--- config.mk ---
export PLATFORM = ihp-sg13g2
export DESIGN_NAME = input_capture
export DESIGN_NICKNAME = d
export VERILOG_FILES = /design/src/rtl/input_capture_pkg.sv /design/src/rtl/input_capture_debounce.sv /design/src/rtl/input_capture.sv
export SDC_FILE = /design/constraint.sdc
export NUM_CORES = 1
export LEC_CHECK = 0
export ABC_CLOCK_PERIOD_IN_PS = 2900
export BUFFER_PORTS_ARGS = -buffer_cell sg13g2_buf_2
export CAP_MARGIN = 20
export CORE_MARGIN = 24
export CORE_UTILIZATION = 34
export CTS_CLUSTER_DIAMETER = 120
export DETAILED_ROUTE_END_ITERATION = 6
export SETUP_SLACK_MARGIN = 0.02
export SLEW_MARGIN = 20
export SYNTH_ARGS = -nofsm -noshare
export SYNTH_HDL_FRONTEND = slang
export SYNTH_SLANG_ARGS = --single-unit
--- constraint.sdc ---
create_clock -name Clk -period 2.9 [get_ports Clk]
set_clock_uncertainty 0.15 [all_clocks]
set_input_delay 0.58 -clock Clk [delete_from_list [all_inputs] [get_ports Clk]]
set_output_delay 0.58 -clock Clk [all_outputs]
set_load 0.005 [all_outputs]
--- src/rtl/input_capture_pkg.sv ---
// Shared definitions for the board-pin front end: FSM states and debounce defaults.
package input_capture_pkg;

  localparam int DEB_CYCLES_DEF = 50000;
  localparam int CNT_W_DEF      = 16;

  typedef enum logic [1:0] {
    ST_IDLE    = 2'd0,
    ST_LAUNCH  = 2'd1,
    ST_RUN     = 2'd2,
    ST_RELEASE = 2'd3
  } state_t;

endpackage

--- src/rtl/input_capture_debounce.sv ---
// Debouncer for an already-synchronized button: the level flips only after
// DEB_CYCLES consecutive cycles of disagreement; rise flags the cycle after a 0->1 flip.
module debounce
  import input_capture_pkg::*;
#(
  parameter int DEB_CYCLES = DEB_CYCLES_DEF,
  parameter int CNT_W      = CNT_W_DEF
) (
  input  logic Clk,
  input  logic Rst_n,
  input  logic raw,
  output logic lvl,
  output logic rise
);

  localparam logic [CNT_W-1:0] LAST = CNT_W'(DEB_CYCLES - 1);

  logic [CNT_W-1:0] r_cnt;
  logic             r_lvl;
  logic             r_lvl_q;

  always_ff @(posedge Clk) begin
    if (!Rst_n) begin
      r_cnt   <= '0;
      r_lvl   <= 1'b0;
      r_lvl_q <= 1'b0;
    end else begin
      r_lvl_q <= r_lvl;
      if (raw == r_lvl) begin
        r_cnt <= '0;
      end else if (r_cnt == LAST) begin
        // Flip and clear together, so the counter never reaches its wrap point.
        r_lvl <= raw;
        r_cnt <= '0;
      end else begin
        r_cnt <= r_cnt + 1'b1;
      end
    end
  end

  assign lvl  = r_lvl;
  assign rise = r_lvl & ~r_lvl_q;

endmodule

--- src/rtl/input_capture.sv ---
// Board-pin front end: synchronizes button and operand switches, debounces the
// button, and issues one Start pulse per press with the operand latched in N.
module input_capture
  import input_capture_pkg::*;
#(
  parameter int DEB_CYCLES = DEB_CYCLES_DEF,
  parameter int CNT_W      = CNT_W_DEF
) (
  input  logic       Clk,
  input  logic       Rst_n,
  input  logic       Start_btn,
  input  logic [7:0] N_sw,
  input  logic       Done,
  output logic       Start,
  output logic [7:0] N,
  output logic       Ready
);

  logic [8:0] r_sync1;
  logic [8:0] r_sync2;
  logic       w_sync_btn;
  logic [7:0] w_sync_n;
  logic       w_lvl;
  logic       w_press;

  state_t     r_state;
  state_t     w_state_nxt;
  logic       w_load;
  logic       r_start;
  logic       r_ready;
  logic [7:0] r_n;

  // Button in bit 8, operand in bits 7:0.
  always_ff @(posedge Clk) begin
    if (!Rst_n) begin
      r_sync1 <= '0;
      r_sync2 <= '0;
    end else begin
      r_sync1 <= {Start_btn, N_sw};
      r_sync2 <= r_sync1;
    end
  end

  assign w_sync_btn = r_sync2[8];
  assign w_sync_n   = r_sync2[7:0];

  debounce #(
    .DEB_CYCLES(DEB_CYCLES),
    .CNT_W     (CNT_W)
  ) u_deb (
    .Clk  (Clk),
    .Rst_n(Rst_n),
    .raw  (w_sync_btn),
    .lvl  (w_lvl),
    .rise (w_press)
  );

  always_comb begin
    w_state_nxt = r_state;
    w_load      = 1'b0;
    case (r_state)
      ST_IDLE: begin
        if (w_press) begin
          w_load      = 1'b1;
          w_state_nxt = ST_LAUNCH;
        end
      end
      ST_LAUNCH:  w_state_nxt = Done ? ST_RELEASE : ST_RUN;
      ST_RUN:     if (Done) w_state_nxt = ST_RELEASE;
      // Wait for the button to come up so a long hold cannot relaunch.
      ST_RELEASE: if (!w_lvl) w_state_nxt = ST_IDLE;
      default:    w_state_nxt = ST_IDLE;
    endcase
  end

  // Outputs are registered from the next state so they track r_state exactly.
  always_ff @(posedge Clk) begin
    if (!Rst_n) begin
      r_state <= ST_IDLE;
      r_start <= 1'b0;
      r_ready <= 1'b1;
      r_n     <= 8'h00;
    end else begin
      r_state <= w_state_nxt;
      r_start <= (w_state_nxt == ST_LAUNCH);
      r_ready <= (w_state_nxt == ST_IDLE);
      if (w_load) r_n <= w_sync_n;
    end
  end

  assign Start = r_start;
  assign N     = r_n;
  assign Ready = r_ready;

endmodule

--- ihp-sg13g2_excerpts/config.mk ---
# Excerpt of ihp-sg13g2/config.mk
# A value set with ?= is a default, which the design's own settings replace.
export DONT_USE_CELLS += \
sg13g2_lgcp_1 \
sg13g2_sighold \
sg13g2_slgcp_1 \
sg13g2_dfrbp_2
export MIN_ROUTING_LAYER    ?= Metal2
export MAX_ROUTING_LAYER    ?= Metal5
--- ihp-sg13g2_excerpts/tech.lef ---
# Excerpt of ihp-sg13g2/lef/sg13g2_tech.lef
LAYER Metal2
  TYPE ROUTING ;
  DIRECTION VERTICAL ;
  PITCH 0.48 ;
  WIDTH 0.20 ;
END Metal2
LAYER Metal3
  TYPE ROUTING ;
  DIRECTION HORIZONTAL ;
  PITCH 0.42 ;
  WIDTH 0.20 ;
END Metal3
LAYER Metal4
  TYPE ROUTING ;
  DIRECTION VERTICAL ;
  PITCH 0.48 ;
  WIDTH 0.20 ;
END Metal4
LAYER Metal5
  TYPE ROUTING ;
  DIRECTION HORIZONTAL ;
  PITCH 0.42 ;
  WIDTH 0.20 ;
END Metal5
# Excerpt of ihp-sg13g2/lef/sg13g2_stdcell.lef
SITE CoreSite
  CLASS CORE ;
  SIZE 0.48 BY 3.78 ;
END CoreSite
--- ihp-sg13g2_excerpts/setRC.tcl ---
# Excerpt of ihp-sg13g2/setRC.tcl
# kohm/um and pF/um, for estimates until the routed wires are extracted.
set_layer_rc -layer Metal2 -resistance 2.53519E-03 -capacitance 1.69121E-04
set_layer_rc -layer Metal3 -resistance 1.54329E-03 -capacitance 1.82832E-04
set_layer_rc -layer Metal4 -resistance 6.31424E-04 -capacitance 1.66454E-04
set_layer_rc -layer Metal5 -resistance 6.84051E-04 -capacitance 8.57431E-05
set_wire_rc -signal -resistance 2.07259E-03 -capacitance 1.73072E-04
set_wire_rc -clock -resistance 2.48603E-03 -capacitance 1.44812E-04
--- ihp-sg13g2_excerpts/cells.lib ---
/* An excerpt, not the whole library; the values are those that the flow read. Cells: for some kinds
   of gate, the type with the most total area after synthesis of the first run. Some cells of the
   worst setup path after synthesis of the first run are included. Some of that path's arcs have
   their delay table, in full. Other cells, attributes and tables are omitted. */
/* ihp-sg13g2/lib/sg13g2_stdcell_typ_1p20V_25C.lib */
library (sg13g2_stdcell_typ_1p20V_25C) {
  delay_model : table_lookup;
  capacitive_load_unit (1,pf);
  leakage_power_unit : "1pW";
  time_unit : "1ns";
  voltage_unit : "1V";
  nom_temperature : 25;
  nom_voltage : 1.2;
  operating_conditions (sg13g2_stdcell_typ_1p20V_25C) {
    process : 1;
    temperature : 25;
    voltage : 1.2;
  }
  lu_table_template (TIMING_DELAY_7x7ds1) {
    variable_1 : input_net_transition;
    variable_2 : total_output_net_capacitance;
  }
  cell (sg13g2_and2_1) {
    area : 9.072;
    cell_leakage_power : 137.61;
    pin (X) {
      direction : "output";
      function : "(A*B)";
      max_capacitance : 0.3;
    }
    pin (A) {
      direction : "input";
      capacitance : 0.00254256;
    }
    pin (B) {
      direction : "input";
      capacitance : 0.00253612;
    }
  }
  cell (sg13g2_buf_8) {
    area : 23.5872;
    pin (X) {
      direction : "output";
      function : "A";
      max_capacitance : 2.4;
      timing () {
        related_pin : "A";
        timing_sense : positive_unate;
        timing_type : combinational;
        cell_fall (TIMING_DELAY_7x7ds1) {
          index_1 ("0.0186, 0.0966, 0.174, 0.3294, 0.6408, 1.263, 2.5074");
          index_2 ("0.001, 0.1872, 0.312, 0.5184, 0.864, 1.44, 2.4");
          values ( \
            "0.0630408, 0.128584, 0.164302, 0.222447, 0.319423, 0.480942, 0.749679", \
            "0.100198, 0.166951, 0.202729, 0.260967, 0.357986, 0.519298, 0.787991", \
            "0.124937, 0.193854, 0.229647, 0.287936, 0.384826, 0.546217, 0.814808", \
            "0.160674, 0.234479, 0.270332, 0.328381, 0.425315, 0.58644, 0.855168", \
            "0.209615, 0.292884, 0.329405, 0.386781, 0.483137, 0.643491, 0.912004", \
            "0.270826, 0.368124, 0.405768, 0.465241, 0.5607, 0.720198, 0.98756", \
            "0.347584, 0.465706, 0.509064, 0.569767, 0.666411, 0.82741, 1.09411" \
          );
        }
      }
    }
    pin (A) {
      direction : "input";
      capacitance : 0.00856578;
    }
  }
  cell (sg13g2_dfrbpq_1) {
    area : 48.9888;
    cell_leakage_power : 510.516;
    pin (Q) {
      direction : "output";
      function : "IQ";
      max_capacitance : 0.3;
    }
    pin (CLK) {
      direction : "input";
      capacitance : 0.00276968;
    }
    pin (D) {
      direction : "input";
      capacitance : 0.00141962;
    }
    pin (RESET_B) {
      direction : "input";
      capacitance : 0.00508666;
    }
    ff (IQ,IQN) {
      clear : "RESET_B'";
      clocked_on : "CLK";
      next_state : "D";
    }
  }
  cell (sg13g2_mux2_1) {
    area : 18.144;
    cell_leakage_power : 246.339;
    pin (X) {
      direction : "output";
      function : "(!S*A0)+(S*A1)";
      max_capacitance : 0.3;
    }
    pin (A0) {
      direction : "input";
      capacitance : 0.00278055;
    }
    pin (A1) {
      direction : "input";
      capacitance : 0.00288461;
    }
    pin (S) {
      direction : "input";
      capacitance : 0.00505031;
    }
  }
  cell (sg13g2_nand2_1) {
    area : 7.2576;
    pin (Y) {
      direction : "output";
      function : "!(A*B)";
      max_capacitance : 0.3;
      timing () {
        related_pin : "A";
        timing_sense : negative_unate;
        timing_type : combinational;
        cell_fall (TIMING_DELAY_7x7ds1) {
          index_1 ("0.0186, 0.0966, 0.174, 0.3294, 0.6408, 1.263, 2.5074");
          index_2 ("0.001, 0.0234, 0.039, 0.0648, 0.108, 0.18, 0.3");
          values ( \
            "0.0301493, 0.124142, 0.187883, 0.29313, 0.469409, 0.762919, 1.25192", \
            "0.0529312, 0.165599, 0.230177, 0.335584, 0.511926, 0.805905, 1.2946", \
            "0.0657727, 0.201198, 0.27019, 0.377409, 0.55381, 0.84744, 1.33675", \
            "0.083334, 0.257155, 0.338092, 0.455491, 0.636576, 0.930417, 1.41947", \
            "0.108238, 0.339725, 0.442995, 0.58445, 0.789091, 1.09727, 1.58804", \
            "0.142924, 0.458353, 0.594399, 0.778627, 1.03151, 1.38982, 1.91688", \
            "0.191579, 0.617376, 0.80621, 1.05328, 1.38733, 1.84044, 2.47157" \
          );
        }
      }
    }
    pin (A) {
      direction : "input";
      capacitance : 0.00288593;
    }
    pin (B) {
      direction : "input";
      capacitance : 0.00297812;
    }
  }
  cell (sg13g2_nor2_1) {
    area : 7.2576;
    cell_leakage_power : 82.9235;
    pin (Y) {
      direction : "output";
      function : "!(A+B)";
      max_capacitance : 0.3;
      timing () {
        related_pin : "A";
        timing_sense : negative_unate;
        timing_type : combinational;
        cell_rise (TIMING_DELAY_7x7ds1) {
          index_1 ("0.0186, 0.0966, 0.174, 0.3294, 0.6408, 1.263, 2.5074");
          index_2 ("0.001, 0.0234, 0.039, 0.0648, 0.108, 0.18, 0.3");
          values ( \
            "0.0419479, 0.172917, 0.262696, 0.410879, 0.65908, 1.07259, 1.76256", \
            "0.0656106, 0.20404, 0.294121, 0.442904, 0.691418, 1.10509, 1.79543", \
            "0.078468, 0.231196, 0.322426, 0.471306, 0.720053, 1.13415, 1.82326", \
            "0.0942048, 0.278964, 0.376611, 0.528871, 0.778382, 1.19248, 1.88214", \
            "0.113173, 0.354733, 0.468592, 0.635964, 0.89528, 1.31255, 2.0027", \
            "0.138483, 0.462657, 0.607311, 0.806095, 1.09842, 1.54006, 2.23976", \
            "0.171975, 0.607649, 0.801928, 1.06065, 1.41535, 1.92632, 2.68189" \
          );
        }
      }
    }
    pin (A) {
      direction : "input";
      capacitance : 0.00304068;
    }
    pin (B) {
      direction : "input";
      capacitance : 0.00291906;
    }
  }
  cell (sg13g2_xnor2_1) {
    area : 14.5152;
    cell_leakage_power : 194.767;
    pin (Y) {
      direction : "output";
      function : "!(A^B)";
      max_capacitance : 0.3;
    }
    pin (A) {
      direction : "input";
      capacitance : 0.00562179;
    }
    pin (B) {
      direction : "input";
      capacitance : 0.00508831;
    }
  }
}
# After elaboration in Yosys (flattened, before gate mapping)
# Cells that the tools add are included.
# op_classes
reduce_logical,4
eq_ne,6
muxes,7
bitwise,4
add_sub_neg,1
# ops
operator,count
"adder 16 x 1 -> 16 bit, second input constant",1
"equality test 16 bit, second input constant",1
one-hot mux 2 bit (4 select lines),1
two-way mux 2 bit,3
"equality test 2 x 1 -> 1 bit, second input constant",2
"equality test 2 bit, second input constant",2
zero test 2 bit,2
two-way mux 1 bit,3
NOT 1 bit,3
OR reduction 3 bit,1
AND reduction 2 bit,1
bitwise AND 1 bit,1
equality test 1 bit,1
# word_totals
inputBits,12
elab_cells,31
out_inout_bits,10
regBits,48

# Logic depth before layout (Yosys ltp)
# Gate-level depths: netlist of the first run.
# depth
depth_word,5
depth_mapped,6
ltp_nobuf,4

# Modules after synthesis
# Synthesis of the first run repeated with hierarchy kept, for this count alone.
# hier_totals
cells_unflattened,184
hier_area_um2,3705.0
# modules_own_cells
mod,n_inst,seq_area_each_um2,cells_per_inst,area_each_um2
input_capture,1,1469.7,91,2072.0
debounce,1,881.8,93,1633.0

# Worst setup path before layout of the first run
# No wires, ideal clock.
# synth_timing
path_type,input -> register
start,input port Rst_n
end,register u_deb.r_cnt[7]
stages,4
setup_slack_ns,1.661
path_buffers,1
setup_time_ns,0.121
t_required_ns,2.629
arrival_time_ns,0.967
cell_sequence,nand2_1 a21o_2 buf_8 nor2_1
# synth_between
elab_chain_len,2
# synth_rtl
item,line,source
"start, declared",input_capture.sv:10,"input logic Rst_n,"
NOT 1 bit (no source line),n/a,
OR reduction 3 bit (no source line),n/a,
"end signal, assigned",input_capture_debounce.sv:36,r_cnt <= r_cnt + 1'b1;
"end, declared",input_capture_debounce.sv:18,logic [CNT_W-1:0] r_cnt;
# Every way passes these cells.
# A chain may end at the register's enable or synchronous reset.

# Final worst setup path of the first run
# layout_timing
start,register u_deb.r_cnt[6]
end,register u_deb.r_cnt[15]
# layout_between
elab_chain_len,2
word_cells_on_any_way,3
cone_classes,1 x add/sub; 1 x eq/ne; 1 x reduce/logical
# layout_rtl
item
branches (longest 2 deep; another with adder 16 x 1 -> 16 bit)
# Parallel ways; which one is timed is not known.

# Cells and area after synthesis of the first run, for the excerpt's cell types
# synth_cell_usage
cell_type,count,total_area_um2
dfrbpq_1,48,2351.5
and2_1,30,272.2
mux2_1,9,163.3
xnor2_1,11,159.7
nor2_1,17,123.4
nand2_1,7,50.8
buf_8,1,23.6
types not in the excerpt (20),45,475.3
all cells,168,3619.7

# Worst setup path after synthesis of the first run, arc by arc
# No wires, ideal clock.
# synth_path_start
path_type,input -> register
port_arrival_ns,0.5800
# synth_path_arcs
cell_type,pins,edge_in_out,in_slew_ns,fanout,load_cap_pF,cell_delay_ns
nand2_1,A->Y,rise->fall,0.0000,5,0.0148,0.0797
a21o_2,B1->X,fall->fall,0.0961,3,0.0146,0.1727
buf_8,A->X,fall->fall,0.0483,10,0.0305,0.0877
nor2_1,A->Y,fall->rise,0.0279,1,0.0014,0.0472
# synth_path_end
arrival_time_ns,0.9672
t_required_ns,2.6285
setup_slack_ns,1.6613

==> results of run 1 <==
-- state kept, by name, summed over array words and instances, names as in the netlist --
name	cells
Start	1
N	8
u_deb.r_cnt	16
r_sync1	9
r_sync2	9
r_state	2
u_deb.lvl	1
Ready	1
u_deb.r_lvl_q	1
-- final timing paths --
path / endpoint / slack (ns)
worst max-delay path: u_deb.r_cnt[15] / 1.57
worst min-delay path: r_sync2[3] / 0.11
worst max register to register: u_deb.r_cnt[15] / 1.57
worst min register to register: r_sync2[3] / 0.11
-- metal layers --
metal   wire (um)  GRT usage (%)
Metal4         23              0
Metal5          0              0
Metal3       1990           5.05
Metal2       2480           7.67
-- cells by family after synthesis --
family / Yosys count / share of synthesized area (%)
simple gates: 79 / 19.6
flops: 48 / 65.0
xor+xnor: 17 / 6.82
buf+inv: 10 / 2.56
mux: 9 / 4.51
compound gates: 4 / 1.30
other cells: 1 / 0.201
-- critical path, stage by stage (launching register included) --
cell and delay [ns]:
dfrbpq_1 0.23, nand4_1 0.39, nor4_1 0.27, xnor2_1 0.14
nor2_1 0.05
-- area by class of cell --
cell class | instances | area (um2)
multi-input combinational | 109 | 1170
timing repair buffer | 29 | 249
sequential | 48 | 2350
inverter | 3 | 16.3
tie | 48 | 348
clock buffer | 9 | 131
fill | 617 | 5830
-- power by group through the flow --
| stage | sequential (mW) | combinational, mW | clock, mW |
|---|---|---|---|
| 6_report | 0.905 | 0.0225 | 0.246 |
| 5_1_grt | 0.904 | 0.0267 | 0.282 |
| 4_1_cts | 0.904 | 0.0223 | 0.260 |
| 3_5_place_dp | 0.916 | 0.0223 | 0 |
| 3_3_place_gp | 0.916 | 0.0220 | 0 |
| 2_1_floorplan | 0.915 | 0.0151 | 0 |
-- cells in the final DEF, fill, tap and decap left out, types with 7 or more instances in the layout --
cell type  instances
and2_1            30
buf_1              8
buf_2             21
buf_4              9
dfrbpq_1          48
mux2_1             9
nand2_1            7
nor2_1            17
tiehi             48
xnor2_1           11
-- metrics by stage --
stage | util (%) | setup WS [ns] | area, um2 | hold slack [ns]
5_1_grt | 42.2 | 1.43 | 4260 | 0.121
2_1_floorplan | - | 1.66 | 3960 | 0.0990
6_report | 42.2 | 1.57 | 4260 | 0.113
3_5_place_dp | 40.9 | 1.38 | 4130 | 0.101
3_3_place_gp | 40.9 | 1.38 | 4130 | 0.101
4_1_cts | 42.2 | 1.57 | 4260 | 0.113
==> results.sh, run 1 <==
export IMPL_tritoncts="built"
export IMPL_layoutNonFillerInstCount=246
export IMPL_h_tree_depth=3
export IMPL_clk_latency_ns=0.23
export IMPL_synth_top_area_share_pct=65.0
export IMPL_grt_ovfl_total=0
export IMPL_outcome="complete, no violations"
export IMPL_r2r_cells=4
export IMPL_vias_per_cell=4.77
export IMPL_rsz0062_at_grt="false"
export IMPL_drt_total_wl_mm=4.49
export IMPL_track_usage_pct=3.11
export IMPL_drc=0
export IMPL_worst_slew_pin_slew_ns=0.423
export IMPL_fin_setup_tns_ns=0
export IMPL_ys_seq_area_share_pct=65.0
export IMPL_p_switching_mw=0.147
export IMPL_die_y_um=151
export IMPL_p_int_mw=1.03
export IMPL_synth_seq_cells=48
export IMPL_switching_share_pct=12.5
export IMPL_drv_fanout=0
export IMPL_yosys_area_top_type="dfrbpq_1"
export IMPL_cp_max_fo=8
export IMPL_grt_pass1_wl_mm=7.42
export IMPL_post_cts_resized=0
export IMPL_diodes=0
export IMPL_ys_top_cells_by_count="dfrbpq_1, and2_1, nor2_1"
export IMPL_cp_end_kind="flip-flop"
export IMPL_p_per_area_nw_per_um2=275
export IMPL_cts_clk_slew_worst_paths_ns=0.04
export IMPL_area_growth_synth_to_final_pct=17.8
export IMPL_hold_violations=0
export IMPL_die_x_um=151
export IMPL_post_route_min_period_ns=1.33
export IMPL_core_area_um2=10100
export IMPL_finalCritPeriodShare_pct=45.9
export IMPL_wl_per_cell_um=18.3
export IMPL_ys_flop_type="dfrbpq_1"
export IMPL_finalPower_mw=1.17
export IMPL_yosysWarningCount=1
export IMPL_dp_hpwl_mm=3.37
export IMPL_ctsHoldBuffers=0
export IMPL_syn_avg_cell_area_um2=21.5
export IMPL_min_path_type="flip-flop to flip-flop"
export IMPL_place_congestion=0.465
export IMPL_vdd_drop_max_mv=1.99
export IMPL_crit_type="flip-flop to flip-flop"
export IMPL_crit_required_ns=2.87
export IMPL_max_freq_mhz=751
export IMPL_seq_power_share_pct=77.1
export IMPL_port_buffers=21
export IMPL_cp_startpoint="u_deb.r_cnt[6]"
export IMPL_nNetsFinal=260
export IMPL_die_area_um2=22900
export IMPL_setup_viol=0
export IMPL_firstDrtPassIters=4
export IMPL_rows=26
export IMPL_clock_path_buffers=2
export IMPL_numCtsBuffers=9
export IMPL_holdPathStages=1
export IMPL_combPwrFrac_pct=1.9
export IMPL_drv_slew=0
export IMPL_first_iter_violations=72
export IMPL_start_util_pct=35.9
export IMPL_num_vias=1174
export IMPL_slew_headroom_pct=83.1
export IMPL_ant_nets=0
export IMPL_numClockSinks=48
export IMPL_min_delay_start="r_sync1[3]"
export IMPL_synth_cell_types=27
export IMPL_clockRootBuffer="buf_4"
export IMPL_post_cts_setup_buffers=0
export IMPL_maxCapViolCount=0
export IMPL_r2r_start="u_deb.r_cnt[6]"
export IMPL_cp_start_kind="flip-flop"
export IMPL_nWellTaps=0
export IMPL_pin_count=22
export IMPL_leakage_nw=379
export IMPL_syn_area_um2=3620
export IMPL_grt_antenna_before_repair=0
export IMPL_drive_gt1_share_pct=13.0
export IMPL_dp_cells=237
export IMPL_grt_max_degree=9
export IMPL_critical_path_arrival_ns=1.30
export IMPL_grt_pass1_vias=1248
export IMPL_syn_inst=168
export IMPL_clkPwrFrac_pct=20.9
export IMPL_yosys_cell_count_top_type="dfrbpq_1"
export IMPL_ys_top_cells_by_area="dfrbpq_1, and2_1, mux2_1, xnor2_1, nor2_1"
No activity file was read; power rests on OpenSTA's default activity.
==> inputs of run 2 (changes only) <==
Settings changed: ABC_AREA set to 1, ABC_CLOCK_PERIOD_IN_PS 2900 to 1150.
Clock period 2.9 ns to 1.15 ns, I/O delays scaled along.
==> results.sh, run 2 <==
export IMPL_post_route_min_period_ns=1.38
export IMPL_ys_top_cells_by_area="dfrbpq_1, inv_1, nand2_1, nor2_1, nor3_1"
export IMPL_cts_clk_slew_worst_paths_ns=0.05
export IMPL_die_area_um2=22400
export IMPL_wl_per_cell_um=15.2
export IMPL_critical_path_arrival_ns=1.35
export IMPL_die_x_um=150
export IMPL_clockRootBuffer="buf_4"
export IMPL_area_growth_synth_to_final_pct=33.4
export IMPL_p_int_mw=2.67
export IMPL_r2r_cells=9
export IMPL_pin_count=22
export IMPL_grt_antenna_before_repair=0
export IMPL_seq_power_share_pct=73.7
export IMPL_largest_reg_flops=16
export IMPL_slew_headroom_pct=93.9
export IMPL_cp_max_fo=4
export IMPL_syn_inst=200
export IMPL_synth_top_area_share_pct=66.7
export IMPL_start_util_pct=35.2
export IMPL_track_usage_pct=3.20
export IMPL_ys_flop_type="dfrbpq_1"
export IMPL_die_y_um=150
export IMPL_rsz0062_at_grt="true"
export IMPL_nNetsFinal=328
export IMPL_place_congestion=0.451
export IMPL_core_area_um2=10000
export IMPL_drv_slew=0
export IMPL_crit_type="flip-flop to flip-flop"
export IMPL_dp_cells=291
export IMPL_grt_max_degree=9
export IMPL_finalCritPeriodShare_pct=120
export IMPL_mostFrequentLayoutCells="tiehi, dfrbpq_1, inv_1"
export IMPL_combPwrFrac_pct=2.7
export IMPL_ys_seq_area_share_pct=66.7
export IMPL_slowest_delay_ns=0.20
export IMPL_clock_path_buffers=2
export IMPL_yosysWarningCount=1
export IMPL_cp_cell_sequence="nand2_2, nor3_2, nand4_1, nor3_2, nand4_1, nor3_2, nand2_2, nand2b_2, nor2b_2"
export IMPL_tritoncts="built"
export IMPL_layout_cells_most_common="tiehi"
export IMPL_grt_ovfl_total=0
export IMPL_rows=26
export IMPL_yosys_cell_count_top_type="dfrbpq_1"
export IMPL_ant_nets=0
export IMPL_syn_area_um2=3520
export IMPL_drt_total_wl_mm=4.87
export IMPL_drive_gt1_share_pct=19.6
export IMPL_leakage_nw=350
export IMPL_num_vias=1408
export IMPL_worst_slew_pin_slew_ns=0.153
export IMPL_synth_seq_cells=48
export IMPL_maxCapViolCount=0
export IMPL_min_path_type="primary input to flip-flop"
export IMPL_first_iter_violations=72
export IMPL_grt_pass1_vias=1421
export IMPL_h_tree_depth=3
export IMPL_layoutNonFillerInstCount=321
export IMPL_critPathSlowestCell="dfrbpq_2"
export IMPL_vdd_drop_max_mv=4.19
export IMPL_port_buffers=21
export IMPL_reg_top3="u_deb.r_cnt x16, r_sync1 x9, r_sync2 x9"
export IMPL_holdPathStages=3
export IMPL_p_per_area_nw_per_um2=658
export IMPL_cp_start_kind="flip-flop"
export IMPL_nWellTaps=0
export IMPL_vias_per_cell=4.39
export IMPL_drv_fanout=0
export IMPL_numCtsBuffers=9
export IMPL_drc=0
export IMPL_diodes=0
export IMPL_setup_viol=7
export IMPL_clk_latency_ns=0.24
export IMPL_violations="negative setup slack"
export IMPL_outcome="finished with violations"
export IMPL_ys_top_cells_by_count="dfrbpq_1, inv_1, nand2_1"
export IMPL_switching_share_pct=13.7
export IMPL_synth_cell_types=19
export IMPL_p_switching_mw=0.423
export IMPL_max_freq_mhz=726
export IMPL_utilization_pct=47.0
export IMPL_yosys_area_top_type="dfrbpq_1"
export IMPL_hold_violations=0
export IMPL_cp_end_kind="flip-flop"
export IMPL_grt_pass1_wl_mm=7.75
export IMPL_layout_setup_ws_ns=-0.227
export IMPL_clkPwrFrac_pct=23.6
export IMPL_dp_hpwl_mm=3.50
export IMPL_numClockSinks=48
export IMPL_syn_avg_cell_area_um2=17.6
export IMPL_crit_required_ns=1.12
export IMPL_crit_top_cell="nor3_2"
export IMPL_firstDrtPassIters=4
export IMPL_largest_register="u_deb.r_cnt"
[run 2: kinds of logic (layout without fill, tap and decap cells)]
logic type | after synthesis | count (layout) | share of synthesized area, %
AND/OR/NAND/NOR | 85 | 85 | 20.6
flip-flops | 48 | 48 | 66.7
buffers and inverters | 47 | 121 | 7.52
AO/OA/AOI/OAI | 19 | 19 | 4.89
other | 1 | 48 | 0.206
[run 2: path summary, 6_finish.rpt]
path,to,start,slack (ns)
setup / recovery,u_deb.r_cnt[15],u_deb.r_cnt[0],-0.23
setup reg to reg,u_deb.r_cnt[15],u_deb.r_cnt[0],-0.23
hold / removal,r_state[0],Done,0.04
hold reg to reg,r_sync2[3],r_sync1[3],0.11
[run 2: critical path: cells and delay by family, from the launching register on]
kind,cells,cell delay (ns)
flip-flops,1,0.20
AND/OR/NAND/NOR,9,0.93
[run 2: area by class of cell]
type,count,area [um2]
clock buffers,16,181
fillers,597,5300
inverters,42,236
multi-input cells,104,976
flip-flops and latches,48,2360
tie cells,48,348
repair buffers,63,604
[run 2: layer usage]
layer   vias to the layer above  routed length (um)  part of all wire (%)  GRT usage (%)
Metal1                      841                   -                     -              -
Metal2                      549                2880                    59           8.16
Metal3                       14                1960                    40           5.01
Metal4                        4                  19                  0.39              0
Metal5                        -                  18                  0.37              0
[run 2: stage by stage]
| step | instance area, um2 | hold slack [ns] | power, mW | setup TNS (ns) | setup slack [ns] |
|---|---|---|---|---|---|
| floorplan | 3870 | 0.0912 | 2.35 | -1.05 | -0.313 |
| global placement | 4240 | 0.0936 | 2.37 | -1.22 | -0.197 |
| detailed placement | 4240 | 0.0936 | 2.37 | -1.34 | -0.229 |
| finish | 4700 | 0.0393 | 3.09 | -1.07 | -0.227 |
| CTS | 4620 | 0.0328 | 3.12 | -0.993 | -0.228 |
| global route | 4700 | 0.0422 | 3.20 | -2.23 | -0.352 |
[run 2: timing repair]
action,4_1_cts,5_1_grt
gates resized for setup,7,15
setup buffers,2,5
setup endpoints to repair,16,21
hold endpoints to repair,9,0
cloned,0,0
hold buffers,9,0
pin swaps,2,3
[run 2: power by group through the flow]
stage	Sequential, mW	Clock, mW	Combinational (mW)
6_report	2.28	0.731	0.0833
5_1_grt	2.27	0.834	0.0956
4_1_cts	2.28	0.767	0.0813
3_5_place_dp	2.31	0	0.0609
3_3_place_gp	2.31	0	0.0601
2_1_floorplan	2.31	0	0.0388
==> inputs of run 3 (changes only) <==
Settings changed: PLACE_DENSITY set to 0.58, SKIP_LAST_GASP set to 1, SLEW_MARGIN 20 to unset.
==> results.sh, run 3 (same netlist as run 2, synthesis figures left out) <==
export IMPL_core_area_um2=10000
export IMPL_worstSetupEndpoint="u_deb.r_cnt[13]"
export IMPL_crit_type="flip-flop to flip-flop"
export IMPL_crit_required_ns=1.10
export IMPL_holdWs_ns=0.0544
export IMPL_diodes=0
export IMPL_die_x_um=150
export IMPL_clockRootBuffer="buf_4"
export IMPL_port_buffers=21
export IMPL_drv_slew=0
export IMPL_wl_metal4_um=18
export IMPL_clock_path_buffers=2
export IMPL_metal2Wirelength_mm=2.74
export IMPL_rsz0062_at_grt="true"
export IMPL_drive_gt1_share_pct=20.1
export IMPL_pin_count=22
export IMPL_grt_ovfl_total=0
export IMPL_nWellTaps=0
export IMPL_tritoncts="built"
export IMPL_grt_max_degree=9
export IMPL_first_iter_violations=55
export IMPL_r2r_cells=10
export IMPL_track_usage_pct=3.15
export IMPL_reg_top3="u_deb.r_cnt x16, r_sync1 x9, r_sync2 x9"
export IMPL_r2r_slack_ns=-0.28
export IMPL_cp_end_kind="flip-flop"
export IMPL_worst_slew_pin_slew_ns=0.195
export IMPL_violations="negative setup slack"
export IMPL_layout_setup_ws_ns=-0.282
export IMPL_numCtsBuffers=9
export IMPL_grt_pass1_vias=1451
export IMPL_crit_top_cell="nor3_2"
export IMPL_clk_latency_ns=0.23
export IMPL_nNetsFinal=326
export IMPL_finalCritPeriodShare_pct=125
export IMPL_dpl_instance_area_um2=4250
export IMPL_vdd_drop_max_mv=6.19
export IMPL_die_area_um2=22400
export IMPL_drc=0
export IMPL_nFillCells=594
export IMPL_start_util_pct=35.2
export IMPL_p_per_area_nw_per_um2=650
export IMPL_ant_nets=0
export IMPL_firstDrtPassIters=3
export IMPL_cp_start_kind="flip-flop"
export IMPL_critPathSlowestCell="dfrbpq_2"
export IMPL_wl_per_cell_um=14.9
export IMPL_maxCapViolCount=0
export IMPL_vias_per_cell=4.39
export IMPL_critical_path_arrival_ns=1.38
export IMPL_grt_pass1_wl_mm=7.82
export IMPL_final_area_um2=4730
export IMPL_min_path_type="primary input to flip-flop"
export IMPL_layout_cells_most_common="tiehi"
export IMPL_drt_total_wl_mm=4.75
export IMPL_mostFrequentLayoutCells="tiehi, dfrbpq_1, inv_1"
export IMPL_outcome="finished with violations"
export IMPL_grt_antenna_before_repair=0
export IMPL_max_freq_mhz=698
export IMPL_wl_metal3_mm=2.00
export IMPL_rr_endpoint="u_deb.r_cnt[13]"
export IMPL_h_tree_depth=3
export IMPL_cp_startpoint="u_deb.r_cnt[0]"
export IMPL_place_congestion=0.460
export IMPL_leakage_nw=351
export IMPL_cts_clk_slew_worst_paths_ns=0.05
export IMPL_die_y_um=150
export IMPL_drv_fanout=0
export IMPL_slowest_delay_ns=0.20
export IMPL_setup_viol=7
export IMPL_largest_register="u_deb.r_cnt"
export IMPL_rows=26
export IMPL_hold_violations=0
export IMPL_largest_reg_flops=16
export IMPL_cp_cell_sequence="nand2_2, nor3_2, nand4_1, nor3_2, nand4_1, buf_1, buf_2, nor2_2, nor2_2, nor3_2"
export IMPL_area_growth_synth_to_final_pct=34.3
export IMPL_cp_max_fo=2
export IMPL_post_route_min_period_ns=1.43
export IMPL_slew_headroom_pct=92.2
export IMPL_dp_hpwl_mm=3.52
export IMPL_num_vias=1401
export IMPL_numClockSinks=48
export IMPL_r2r_start="u_deb.r_cnt[0]"
## run 3: changes by cell type in the layout (fill, tap and decap cells not counted)
cell and delta:
buf_1 -3, buf_8 +3, buf_2 -2, dfrbpq_1 -1, dfrbpq_2 +1, nand2_1 +1, nand2_2 -1, nor2b_1 +1
nor2b_2 -1, nor3_1 -1, nor3_2 +1
## run 3: layer usage
metal | track usage, % | up-vias | part of all wire [%]
Metal5 | 0 | - | 0
Metal4 | 0 | 0 | 0.38
Metal1 | - | 838 | -
Metal3 | 5.16 | 8 | 42
Metal2 | 7.74 | 555 | 58
## run 3: worst max-delay path: cells and delay by family (launching register included)
kind                   cells  cell delay, ns
buffers and inverters      2            0.19
flip-flops                 1            0.20
AND/OR/NAND/NOR            8            0.77
## run 3: cell type report
| class | instances | area, um2 | share of cell area, % |
|---|---|---|---|
| Clock buffer | 16 | 181 | 3.83 |
| Inverter | 42 | 236 | 4.98 |
| Multi-Input combinational cell | 104 | 976 | 20.6 |
| Sequential cell | 48 | 2360 | 49.8 |
| Tie cell | 48 | 348 | 7.36 |
| Timing Repair Buffer | 61 | 635 | 13.4 |
## run 3: how the worst min path moves through the flow
| stage | slack (ns) | cells past startpoint | startpoint | end |
|---|---|---|---|---|
| 4_1_cts | 0.05 | 3 | Done | r_state[0] |
| 2_1_floorplan | 0.09 | 2 | r_sync1[0] | r_sync2[0] |
| 3_3_place_gp | 0.09 | 2 | r_sync1[5] | r_sync2[5] |
| 6_report | 0.05 | 3 | Done | r_state[0] |
| 3_5_place_dp | 0.09 | 2 | r_sync1[5] | r_sync2[5] |
| 5_1_grt | 0.06 | 3 | Done | r_state[0] |
## run 3: timing repair
item | 4_1_cts | 5_1_grt
pin swaps | 4 | 7
setup buffers | 9 | 4
resized for setup | 8 | 20
hold endpoints to repair | 9 | 0
hold buffers | 9 | 0
endpoints found under the setup margin | 17 | 25
## run 3: through the flow
| step | std cells | total power, mW | setup WS (ns) | TNS, ns | util (%) |
|---|---|---|---|---|---|
| after detailed placement | 291 | 2.37 | -0.259 | -1.31 | 42.5 |
| after global placement | 291 | 2.37 | -0.191 | -1.07 | 42.5 |
| after global routing | 319 | 3.17 | -0.355 | -2.91 | 47.3 |
| final | 319 | 3.08 | -0.282 | -1.37 | 47.3 |
| after CTS | 321 | 3.10 | -0.254 | -1.44 | 46.4 |
| after floorplan | 247 | 2.35 | -0.313 | -1.05 | - |
## run 3: power breakdown
part	switching, mW	total (mW)	internal [mW]
Sequential	0.00464	2.28	2.28
Clock	0.357	0.713	0.356
Combinational	0.0446	0.0846	0.0400
